$ cat src/rtl/glycemic_alarm_monitor_if.sv
// Sample/acknowledge inputs and status outputs of the glycemic alarm monitor.
// The master side drives readings and acknowledges; the slave side is the monitor.
interface glycemic_alarm_monitor_if;
  logic       sampleValid;
  logic [3:0] glycemicIndex;
  logic       ackAlarm;
  logic       warning;
  logic       alarm;
  logic [3:0] peakIndex;
  logic [7:0] episodeCount;

  modport master (
    output sampleValid, glycemicIndex, ackAlarm,
    input  warning, alarm, peakIndex, episodeCount
  );

  modport slave (
    input  sampleValid, glycemicIndex, ackAlarm,
    output warning, alarm, peakIndex, episodeCount
  );
endinterface

$ cat src/rtl/glycemic_alarm_monitor.sv
// Debounced alarm FSM over abnormality readings: raises an alarm after a run of
// abnormal samples, clears after a run of normal ones, tracks episode peak/count.
module glycemic_alarm_monitor #(
  parameter int unsigned THRESHOLD     = 4,
  parameter int unsigned TRIGGER_COUNT = 3,
  parameter int unsigned CLEAR_COUNT   = 2
) (
  input logic                      clk,
  input logic                      rst,
  glycemic_alarm_monitor_if.slave  bus
);

  typedef enum logic [1:0] {
    NORMAL  = 2'd0,
    SUSPECT = 2'd1,
    ALARM   = 2'd2,
    RECOVER = 2'd3
  } stateT;

  localparam logic [3:0] THRESH4 = 4'(THRESHOLD);
  localparam logic [2:0] TRIG3   = 3'(TRIGGER_COUNT);
  localparam logic [2:0] CLR3    = 3'(CLEAR_COUNT);

  stateT      stateR, stateS;
  logic [2:0] runR, runS;
  logic [3:0] peakR, peakS;
  logic [7:0] episodeR, episodeS;
  logic       warningR, alarmR;
  logic       enterAlarmS;
  logic       abnormalS;
  logic       ackActiveS;
  logic [2:0] runIncS;

  assign abnormalS  = (bus.glycemicIndex >= THRESH4);
  assign ackActiveS = bus.ackAlarm && ((stateR == ALARM) || (stateR == RECOVER));
  assign runIncS    = runR + 3'd1;

  // Next-state, run counter, peak and episode count
  always_comb begin
    stateS      = stateR;
    runS        = runR;
    peakS       = peakR;
    episodeS    = episodeR;
    enterAlarmS = 1'b0;
    if (ackActiveS) begin
      // acknowledge wins; any sample on this edge is dropped
      stateS = NORMAL;
      runS   = 3'd0;
      peakS  = 4'd0;
    end else if (bus.sampleValid) begin
      case (stateR)
        NORMAL: begin
          if (abnormalS) begin
            if (TRIG3 == 3'd1) begin
              stateS      = ALARM;
              runS        = 3'd0;
              enterAlarmS = 1'b1;
            end else begin
              stateS = SUSPECT;
              runS   = 3'd1;
            end
          end else begin
            stateS = NORMAL;
          end
        end
        SUSPECT: begin
          if (abnormalS) begin
            if (runIncS == TRIG3) begin
              stateS      = ALARM;
              runS        = 3'd0;
              enterAlarmS = 1'b1;
            end else begin
              runS = runIncS;
            end
          end else begin
            stateS = NORMAL;
            runS   = 3'd0;
          end
        end
        ALARM: begin
          if (abnormalS) begin
            stateS = ALARM;
          end else if (CLR3 == 3'd1) begin
            stateS = NORMAL;
            runS   = 3'd0;
          end else begin
            stateS = RECOVER;
            runS   = 3'd1;
          end
        end
        RECOVER: begin
          if (abnormalS) begin
            stateS = ALARM;
            runS   = 3'd0;
          end else if (runIncS == CLR3) begin
            stateS = NORMAL;
            runS   = 3'd0;
          end else begin
            runS = runIncS;
          end
        end
        default: begin
          stateS = NORMAL;
          runS   = 3'd0;
        end
      endcase
      // a new episode starts clean: the sample that ends one is not kept
      if ((stateS == NORMAL) && (stateR != NORMAL)) begin
        peakS = 4'd0;
      end else if (bus.glycemicIndex > peakR) begin
        peakS = bus.glycemicIndex;
      end else begin
        peakS = peakR;
      end
      if (enterAlarmS && (episodeR != 8'd255)) begin
        episodeS = episodeR + 8'd1;
      end else begin
        episodeS = episodeR;
      end
    end else begin
      stateS = stateR;
    end
  end

  // State and registered outputs
  always_ff @(posedge clk or posedge rst) begin
    if (rst) begin
      stateR   <= NORMAL;
      runR     <= 3'd0;
      peakR    <= 4'd0;
      episodeR <= 8'd0;
      warningR <= 1'b0;
      alarmR   <= 1'b0;
    end else begin
      stateR   <= stateS;
      runR     <= runS;
      peakR    <= peakS;
      episodeR <= episodeS;
      warningR <= (stateS == SUSPECT);
      alarmR   <= (stateS == ALARM) || (stateS == RECOVER);
    end
  end

  assign bus.warning      = warningR;
  assign bus.alarm        = alarmR;
  assign bus.peakIndex    = peakR;
  assign bus.episodeCount = episodeR;

endmodule

$ cat src/flat_wrapper.sv
// flat-port wrapper written by rule: the top's interface ports become plain ports
module glycemic_alarm_monitor_flat 
#(
  parameter int unsigned THRESHOLD     = 4,
  parameter int unsigned TRIGGER_COUNT = 3,
  parameter int unsigned CLEAR_COUNT   = 2
)
  (clk, rst, bus_sampleValid, bus_glycemicIndex, bus_ackAlarm, bus_warning, bus_alarm, bus_peakIndex, bus_episodeCount);
  glycemic_alarm_monitor_if bus_i ();
  input logic clk;
  input logic rst;
  input wire logic [$bits(bus_i.sampleValid)-1:0] bus_sampleValid;
  input wire logic [$bits(bus_i.glycemicIndex)-1:0] bus_glycemicIndex;
  input wire logic [$bits(bus_i.ackAlarm)-1:0] bus_ackAlarm;
  output wire logic [$bits(bus_i.warning)-1:0] bus_warning;
  output wire logic [$bits(bus_i.alarm)-1:0] bus_alarm;
  output wire logic [$bits(bus_i.peakIndex)-1:0] bus_peakIndex;
  output wire logic [$bits(bus_i.episodeCount)-1:0] bus_episodeCount;
  assign bus_i.sampleValid = bus_sampleValid;
  assign bus_i.glycemicIndex = bus_glycemicIndex;
  assign bus_i.ackAlarm = bus_ackAlarm;
  assign bus_warning = bus_i.warning;
  assign bus_alarm = bus_i.alarm;
  assign bus_peakIndex = bus_i.peakIndex;
  assign bus_episodeCount = bus_i.episodeCount;
  glycemic_alarm_monitor #(.THRESHOLD(THRESHOLD), .TRIGGER_COUNT(TRIGGER_COUNT), .CLEAR_COUNT(CLEAR_COUNT)) u_core (.clk(clk), .rst(rst), .bus(bus_i));
endmodule
$ cat config.mk
export PLATFORM = ihp-sg13g2
export DESIGN_NAME = glycemic_alarm_monitor_flat
export DESIGN_NICKNAME = d
export VERILOG_FILES = /design/src/rtl/glycemic_alarm_monitor_if.sv /design/src/rtl/glycemic_alarm_monitor.sv /design/src/flat_wrapper.sv
export SDC_FILE = /design/constraint.sdc
export NUM_CORES = 1
export LEC_CHECK = 0
export ABC_AREA = 1
export BUFFER_PORTS_ARGS = -buffer_cell sg13g2_buf_4
export CAP_MARGIN = 20
export CORE_MARGIN = 20
export CORE_UTILIZATION = 45
export DETAILED_ROUTE_END_ITERATION = 8
export PLACE_DENSITY = 0.68
export SLEW_MARGIN = 20
export SYNTH_ARGS = -nofsm -noshare
export SYNTH_HDL_FRONTEND = slang
export SYNTH_SLANG_ARGS = --single-unit
$ cat constraint.sdc
create_clock -name clk -period 1.1 [get_ports clk]
set_input_delay 0.055 -clock clk [delete_from_list [all_inputs] [get_ports clk]]
set_output_delay 0.055 -clock clk [all_outputs]
set_load 0.02 [all_outputs]
==> flow_metrics.tcl, run 1 <==
set metrics [dict create \
    hp-start "bus_glycemicIndex[3]" \
    slew_headroom 0.912 \
    metal4_length_um 120 \
    wl_metal3_mm 1.61 \
    worst_slew_pin_slew_ns 0.220 \
    numClockSinks 18 \
    fp.dieH_um 105 \
    metal2Wirelength_mm 2.01 \
    design_area_um2 2480 \
    highest_layer "Metal5" \
    violations "setup timing" \
    critPathKind "flip-flop to flip-flop" \
    wire_per_inst_um 20.1 \
    io_pins 22 \
    fill_cells 216 \
    root_buffer "buf_2" \
    drv_fanout 0 \
    ys_seq_area_frac 0.457 \
    nWellTaps 0 \
    crit_required_ns 1.18 \
    crit_path_max_fanout 6 \
    multiInputGateArea_um2 905 \
    crit_path_start_kind "flip-flop" \
    drt-initial-drc-count 93 \
    antenna_found_initial 0 \
    syn_nets 143 \
    clock.fmax_mhz 906 \
    slew_violations 0 \
    viasPerCell 5.47 \
    cts_htree_levels 2 \
    worstHoldPathCells 3 \
    fin_ws_ns -0.00371 \
    r2r-end "u_core.bus.episodeCount[3]" \
    yosys_register_bits 18 \
    port_buffers 21 \
    gp_congestion 0.483 \
    ys_warn_count 1 \
    final_core_util 0.628 \
    synth_top_area_cell "dfrbpq_1" \
    wirelength_mm 3.74 \
    hold_viol_final 0 \
    drive_gt1_frac 0.317 \
    cp_data_arrival_time_ns 1.18 \
    regArea_um2 887 \
    die_w_um 105 \
    grt_setup_unrepaired "true" \
    period_needed_ns 1.10 \
    p_total_mw 2.29 \
    r2r_cells 10 \
    drc 0 \
    ant_nets 0 \
    r2r_start "u_core.bus.alarm" \
    cts_tree "done" \
    n_antenna_cell 0 \
    numCtsBuffers 5 \
    syn_area_um2 1930 \
    initial_core_util 0.489 \
    netlist.area_leader.share 0.457 \
    ctsLongestPathBuffers 2 \
    clock_latency_ns 0.20 \
    die_area_um2 11100 \
    hold_buffers 0 \
    synth.avg_cell_area_um2 14.3 \
    min_to "u_core.bus.peakIndex[3]" \
    synth.distinct_cells 19 \
    cap_viol_max_count 0 \
    vias 1017 \
    fin_crit_sh 1.00 \
    leakagePower_nw 106 \
    hold_path_class "primary input to flip-flop" \
    end_kind "flip-flop" \
    status "complete, but fails checks" \
    hpwl_mm 2.82 \
    num_rows 16 \
    nets 194 \
    grt_first_pass_wirelength_mm 5.65 \
    ys_top_cells_by_area "dfrbpq_1, nand2_1, nand2_2" \
    ff2ff_setup_slack_ns -0.004 \
    ir_drop_uv 8340 \
    placed_area_um2 2310 \
    synth_cells 135 \
    setup_viol 1 \
    clock_skew_ns 0.00552 \
    clk_pin_slew_ns 0.06 \
    grt_max_degree 9 \
    p_per_area_nw_per_um2 925 \
    core_area_um2 3950 \
    overflow 0 \
    syn_to_final_growth_pct 28.5 \
    grt_pass1_vias 913 \
    grt_usage 0.0486 \
    firstDrtPassIters 4 \
    pre_cts_slack_ns 0.0148 \
]
-- cells in the final DEF, fill, tap and decap left out --
cell      instances
nor2_2            7
nor2_1            3
inv_4             3
inv_1            21
xnor2_1           7
buf_4            22
nand2_1          22
a22oi_1           3
nor2b_1           3
inv_2             2
buf_1            22
nor3_2            1
nand4_1           3
a21oi_1           9
nand2_2          14
o21ai_1          10
dfrbpq_1         15
nor2b_2           2
xor2_1            1
nand3_1           6
nand2b_1          2
dfrbpq_2          3
buf_2             5
-- final cells by class --
type | count | share of cell area
clock buffers | 5 | 0.0183
clock inverters | 2 | 0.00439
inverters | 24 | 0.0608
multi-input cells | 93 | 0.365
flip-flops and latches | 18 | 0.358
repair buffers | 44 | 0.193
-- per-stage QoR --
step | instances | TNS [ns] | hold slack (ns)
2_1_floorplan | 135 | 0 | 0.153
3_3_place_gp | 166 | 0 | 0.241
3_5_place_dp | 166 | 0 | 0.243
4_1_cts | 173 | 0 | 0.0246
5_1_grt | 186 | -0.446 | 0.0112
6_report | 186 | -0.00371 | 0.0344
-- what timing repair did --
action,4_1_cts,5_1_grt
pin swaps,1,11
setup buffers,0,13
resized for setup,0,6
setup endpoints to repair,2,12
cloned,0,0
-- per-layer routing --
metal	global-route usage	vias to the layer above
Metal4	0.00223	2
Metal2	0.122	452
Metal3	0.0760	25
Metal1	-	538
Metal5	0	-
-- worst max-delay path by stage --
stage | startpoint | end | slack [ns] | cells past startpoint
after floorplan | u_core.bus.episodeCount[0] | u_core.bus.episodeCount[1] | 0.02 | 11
after global placement | u_core.runR[2] | u_core.bus.peakIndex[0] | 0.05 | 10
after detailed placement | u_core.runR[2] | u_core.bus.episodeCount[3] | 0.01 | 9
after CTS | u_core.bus.alarm | u_core.bus.episodeCount[3] | 0.0002 | 10
after global routing | u_core.runR[2] | u_core.bus.peakIndex[0] | -0.07 | 10
final | u_core.bus.alarm | u_core.bus.episodeCount[3] | -0.004 | 10
-- registers in the layout, summed over array words and instances (netlist names) --
signal                   cells
u_core.bus.alarm             1
u_core.bus.episodeCount      8
u_core.bus.peakIndex         4
u_core.bus.warning           1
u_core.runR                  3
u_core.stateR                1
-- Yosys cell counts --
| master | n |
|---|---|
| nand2_1 | 23 |
| inv_1 | 20 |
| dfrbpq_1 | 18 |
| nand2_2 | 13 |
| o21ai_1 | 10 |
| a21oi_1 | 9 |
| nor2_2 | 7 |
| xnor2_1 | 7 |
| nand3_1 | 6 |
| a22oi_1 | 3 |
| nand4_1 | 3 |
| nor2_1 | 3 |
| nor2b_1 | 3 |
| inv_2 | 2 |
| inv_4 | 2 |
| nand2b_1 | 2 |
| nor2b_2 | 2 |
| nor3_2 | 1 |
| xor2_1 | 1 |
-- where the power goes --
| group | switching [mW] | total (mW) | internal (mW) |
|---|---|---|---|
| sequential | 0.0900 | 1.21 | 1.12 |
| combinational | 0.456 | 0.833 | 0.377 |
| clock | 0.153 | 0.249 | 0.0959 |
| total | 0.699 | 2.29 | 1.59 |
-- kinds of logic (layout without fill, tap and decap cells) --
kind of cell,after synthesis,in the layout,synth area share
simple gates,63,63,0.301
buf+inv,24,75,0.0753
flops,18,18,0.457
compound gates,22,22,0.106
xor+xnor,8,8,0.0602
-- critical path, cell delays in order (launching register included) --
cell	delay, ns
dfrbpq_2	0.22
inv_4	0.03
nand2_2	0.05
nor2_2	0.09
nor2b_2	0.14
inv_2	0.05
nor2_2	0.08
nand2_2	0.13
inv_4	0.05
nand2_2	0.05
xnor2_1	0.09
Power figures use the tool's default switching activity.
==> run 2: changes to the inputs <==
--- a/config.mk
+++ b/config.mk
@@ -11,7 +11,7 @@
 export CORE_MARGIN = 20
 export CORE_UTILIZATION = 45
 export DETAILED_ROUTE_END_ITERATION = 8
-export PLACE_DENSITY = 0.68
+export PLACE_DENSITY_LB_ADDON = 0.12
 export SLEW_MARGIN = 20
 export SYNTH_ARGS = -nofsm -noshare
 export SYNTH_HDL_FRONTEND = slang
==> flow_metrics.tcl, run 2 (synthesized netlist as in run 1, its figures left out) <==
set metrics [dict create \
    status "finished, final reports clean" \
    n_antenna_cell 0 \
    fp.dieH_um 105 \
    worstHoldPathCells 3 \
    leakagePower_nw 105 \
    syn_to_final_growth_pct 29.9 \
    final_cell_mix "buf_1, nand2_1, inv_1, buf_4, nand2_2" \
    grt_setup_unrepaired "true" \
    fin_hold_ws_ns 0.0288 \
    root_buffer "buf_2" \
    p_per_area_nw_per_um2 920 \
    die_w_um 105 \
    max_stage_delay_ns 0.21 \
    numCtsBuffers 5 \
    grt_pass1_vias 967 \
    nets 196 \
    wl_metal3_mm 1.68 \
    metal2Wirelength_mm 1.93 \
    wirelength_mm 3.69 \
    ir_drop_uv 11600 \
    drv_fanout 0 \
    ant_nets 0 \
    gp_congestion 0.511 \
    critPathKind "flip-flop to flip-flop" \
    grt_max_degree 9 \
    cap_viol_max_count 0 \
    crit_path_start_kind "flip-flop" \
    nWellTaps 0 \
    overflow 0 \
    hold_path_class "primary input to flip-flop" \
    hpwl_mm 2.87 \
    drt-initial-drc-count 57 \
    worst_slew_pin_slew_ns 0.177 \
    placed_area_um2 2300 \
    r2r-end "u_core.bus.episodeCount[4]" \
    r2r_start "u_core.bus.episodeCount[1]" \
    cp_data_arrival_time_ns 1.15 \
    drc 0 \
    clock.fmax_mhz 916 \
    period_needed_ns 1.09 \
    slew_headroom 0.929 \
    final_common_cell "buf_1" \
    final_core_util 0.635 \
    clock_skew_ns 0.0145 \
    cts_htree_levels 2 \
    firstDrtPassIters 4 \
    setup_viol 0 \
    port_buffers 21 \
    design_area_um2 2510 \
    io_pins 22 \
    min_to "u_core.bus.peakIndex[2]" \
    r2r_cells 11 \
    drive_gt1_frac 0.346 \
    num_rows 16 \
    slew_violations 0 \
    slowest_stage "dfrbpq_2" \
    hold_viol_final 0 \
    initial_core_util 0.489 \
    grt_first_pass_wirelength_mm 5.80 \
    core_area_um2 3950 \
    instances_no_fill 188 \
    ff2ff_setup_slack_ns 0.008 \
    clk_pin_slew_ns 0.07 \
    numClockSinks 18 \
    cts_tree "done" \
    end_kind "flip-flop" \
    tns_ns 0 \
    dp.cells 165 \
    clock_latency_ns 0.20 \
    crit_path_max_fanout 6 \
    wire_per_inst_um 19.6 \
    antenna_found_initial 0 \
    ctsLongestPathBuffers 2 \
    grt_usage 0.0495 \
    path_cells "nand2_2 -> nor2_2 -> nand2_2 -> nor2_2 -> nand2_2 -> nor2b_2 -> nand2_2 -> nand2_2 -> buf_1 -> nand2_2 -> o21ai_1" \
    viasPerCell 5.12 \
    metal4_length_um 80 \
    crit_required_ns 1.16 \
    crit_top_cell "nand2_2" \
    largest_reg_flops 8 \
    hp-start "bus_glycemicIndex[2]" \
    fin_crit_sh 0.993 \
    die_area_um2 11100 \
    vias 963 \
]
-- run 2: how the worst max path moves through the flow --
stage / startpoint / to / slack, ns / cells after the start
detailed placement: u_core.runR[2] / u_core.bus.peakIndex[1] / -0.006 / 10
global route: u_core.bus.episodeCount[1] / u_core.bus.episodeCount[4] / -0.06 / 11
finish: u_core.bus.episodeCount[1] / u_core.bus.episodeCount[4] / 0.008 / 11
floorplan: u_core.bus.episodeCount[0] / u_core.bus.episodeCount[1] / 0.02 / 11
CTS: u_core.bus.alarm / u_core.bus.peakIndex[1] / 0.007 / 10
global placement: u_core.runR[2] / u_core.bus.peakIndex[1] / 0.02 / 10
-- run 2: area by class of cell --
type                    instances  area [um2]
clock buffers                   5        45.4
clock inverters                 2        10.9
fillers                       207        1440
repair buffers                 46         490
inverters                      24         151
flip-flops and latches         18         891
multi-input cells              93         918
-- run 2: power breakdown --
part / internal (mW) / switching [mW]
clock: 0.0958 / 0.146
combinational: 0.385 / 0.462
sequential: 1.12 / 0.0917
total: 1.61 / 0.700
-- run 2: timing repair --
action / CTS / global route
setup endpoints to repair: 3 / 11
hold buffers: 0 / 0
gates resized for setup: 1 / 11
setup buffers: 2 / 14
pin swaps: 1 / 12
-- run 2: routing by layer --
metal	vias up	track usage	share of wire
Metal4	0	0.000892	0.022
Metal3	21	0.0813	0.45
Metal1	544	-	-
Metal5	-	0	0
Metal2	398	0.121	0.52
-- run 2: per-stage QoR --
stage                     power, mW  setup slack (ns)
after global placement         1.96            0.0228
final                          2.31           0.00806
after detailed placement       1.97          -0.00609
after floorplan                1.67            0.0211
after global routing           2.45           -0.0597
after CTS                      2.22           0.00724
-- run 2: worst max-delay path, delay by kind of cell (launching register included) --
kind            cells  cell delay (ns)
flops               1             0.21
compound gates      1             0.04
buf+inv             1             0.10
simple gates        9             0.59
==> run 3: changes to the inputs <==
--- a/config.mk
+++ b/config.mk
@@ -12,6 +12,7 @@
 export CORE_UTILIZATION = 45
 export DETAILED_ROUTE_END_ITERATION = 8
 export PLACE_DENSITY_LB_ADDON = 0.12
+export SKIP_LAST_GASP = 1
 export SLEW_MARGIN = 20
 export SYNTH_ARGS = -nofsm -noshare
 export SYNTH_HDL_FRONTEND = slang
==> constraint.sdc (replaced) <==
create_clock -name clk -period 0.9 [get_ports clk]
set_input_delay 0.045 -clock clk [delete_from_list [all_inputs] [get_ports clk]]
set_output_delay 0.045 -clock clk [all_outputs]
set_load 0.02 [all_outputs]
==> flow_metrics.tcl, run 3 (synthesized netlist as in run 1, its figures left out) <==
set metrics [dict create \
    largest_reg_flops 8 \
    p_total_mw 3.03 \
    antenna_found_initial 0 \
    cp_data_arrival_time_ns 1.14 \
    final_cell_mix "buf_1, nand2_2, buf_4" \
    syn_to_final_growth_pct 46.3 \
    end_kind "flip-flop" \
    grt_setup_unrepaired "true" \
    tns_ns -2.23 \
    p_per_area_nw_per_um2 1070 \
    leakagePower_nw 91.2 \
    drv_fanout 0 \
    clock_skew_ns 0.0195 \
    core_area_um2 3950 \
    path_cells "nand2_2 -> nor2_2 -> nor2b_2 -> inv_2 -> nor2_2 -> buf_1 -> buf_2 -> nand2_2 -> inv_2 -> a21oi_2" \
    grt_usage 0.0568 \
    cpLargestDelayFamily "simple AND/OR/NAND/NOR gates" \
    cap_viol_max_count 0 \
    crit_buf_inv 4 \
    root_buffer "buf_2" \
    fin_ws_ns -0.167 \
    clock_latency_ns 0.20 \
    clock.fmax_mhz 937 \
    worstHoldPathCells 3 \
    numCtsBuffers 5 \
    hpwl_mm 3.22 \
    nWellTaps 0 \
    fill_cells 187 \
    pre_cts_slack_ns -0.145 \
    drive_gt1_frac 0.415 \
    ctsLongestPathBuffers 2 \
    gp_congestion 0.505 \
    wirelength_mm 4.20 \
    grt_max_degree 9 \
    crit_path_max_fanout 3 \
    slowest_stage "dfrbpq_2" \
    r2r_cells 10 \
    port_buffers 21 \
    slew_violations 0 \
    numClockSinks 18 \
    status "complete, but fails checks" \
    hold_buffers 0 \
    cts_tree "done" \
    drc 0 \
    worst_slew_pin_slew_ns 0.148 \
    period_needed_ns 1.07 \
    max_stage_delay_ns 0.23 \
    setup_viol 17 \
    io_pins 22 \
    critPathKind "flip-flop to flip-flop" \
    num_rows 16 \
    vias 1108 \
    initial_core_util 0.489 \
    violations "setup timing" \
    top_usage_layer "Metal2" \
    die_w_um 105 \
    overflow 0 \
    cts_htree_levels 2 \
    fin_crit_sh 1.19 \
    grtUsagemetal4 0 \
    final_common_cell "buf_1" \
    critical_path_depth 10 \
    nets 224 \
    n_antenna_cell 0 \
    gr-usage-metal2 0.151 \
    die_area_um2 11100 \
    ant_nets 0 \
    grt_first_pass_wirelength_mm 6.86 \
    fp.dieH_um 105 \
    fin_hold_ws_ns 0.0363 \
    viasPerCell 5.11 \
    hold_path_class "primary input to flip-flop" \
    crit_required_ns 0.97 \
    wire_per_inst_um 19.4 \
    drt-initial-drc-count 127 \
    metal3_usage 0.0847 \
    slew_headroom 0.941 \
    grt_pass1_vias 1139 \
    firstDrtPassIters 4 \
    ir_drop_uv 9120 \
    hold_viol_final 0 \
    crit_path_start_kind "flip-flop" \
    clk_pin_slew_ns 0.08 \
]
## run 3: cell count changes in the layout (fill, tap and decap cells not counted), sizes merged
| cell | before | now |
|---|---|---|
| buf | 51 | 80 |
## run 3: power breakdown
group	switching (mW)	internal, mW
registers	0.0923	1.38
clock network	0.190	0.130
logic	0.665	0.573
## run 3: worst reg2reg max path, stage delays in order, from the launching register on
cell and delay (ns):
dfrbpq_2 0.23, nand2_2 0.05, nor2_2 0.09, nor2b_2 0.15, inv_2 0.05, nor2_2 0.07
buf_1 0.08, buf_2 0.08, nand2_2 0.06, inv_2 0.04, a21oi_2 0.04
## run 3: path summary, 6_finish.rpt
kind	startpoint	end	slack [ns]
worst min-delay path	bus_glycemicIndex[3]	u_core.bus.peakIndex[3]	0.04
worst max register to register	u_core.stateR[0]	u_core.bus.episodeCount[6]	-0.17
worst min register to register	u_core.bus.episodeCount[5]	u_core.bus.episodeCount[5]	0.31
min in group asynchronous	rst	u_core.bus.episodeCount[2]	0.15
max in group asynchronous	rst	u_core.runR[2]	0.54
worst max-delay path	u_core.stateR[0]	u_core.bus.episodeCount[6]	-0.17
## run 3: layout make-up
type                    instances  area (um2)  area share
clock buffers                   6        52.6      0.0186
clock inverters                 2        10.9     0.00386
inverters                      24         149      0.0527
repair buffers                 74         746       0.264
multi-input cells              93         969       0.343
flip-flops and latches         18         894       0.317
## run 3: through the flow
step | utilization | area, um2 | instances
global placement | 0.651 | 2570 | 198
global route | 0.715 | 2820 | 217
floorplan | - | 1940 | 135
finish | 0.715 | 2820 | 217
CTS | 0.694 | 2740 | 213
detailed placement | 0.651 | 2570 | 198
## run 3: what timing repair did
action | 4_1_cts | 5_1_grt
gates resized for setup | 19 | 9
pin swaps | 18 | 11
setup endpoints to repair | 17 | 18
setup buffers | 8 | 6
## run 3: layer usage
metal,vias up,routed length (um)
Metal1,601,-
Metal2,475,2330
Metal3,32,1710
Metal4,0,160
Metal5,-,0
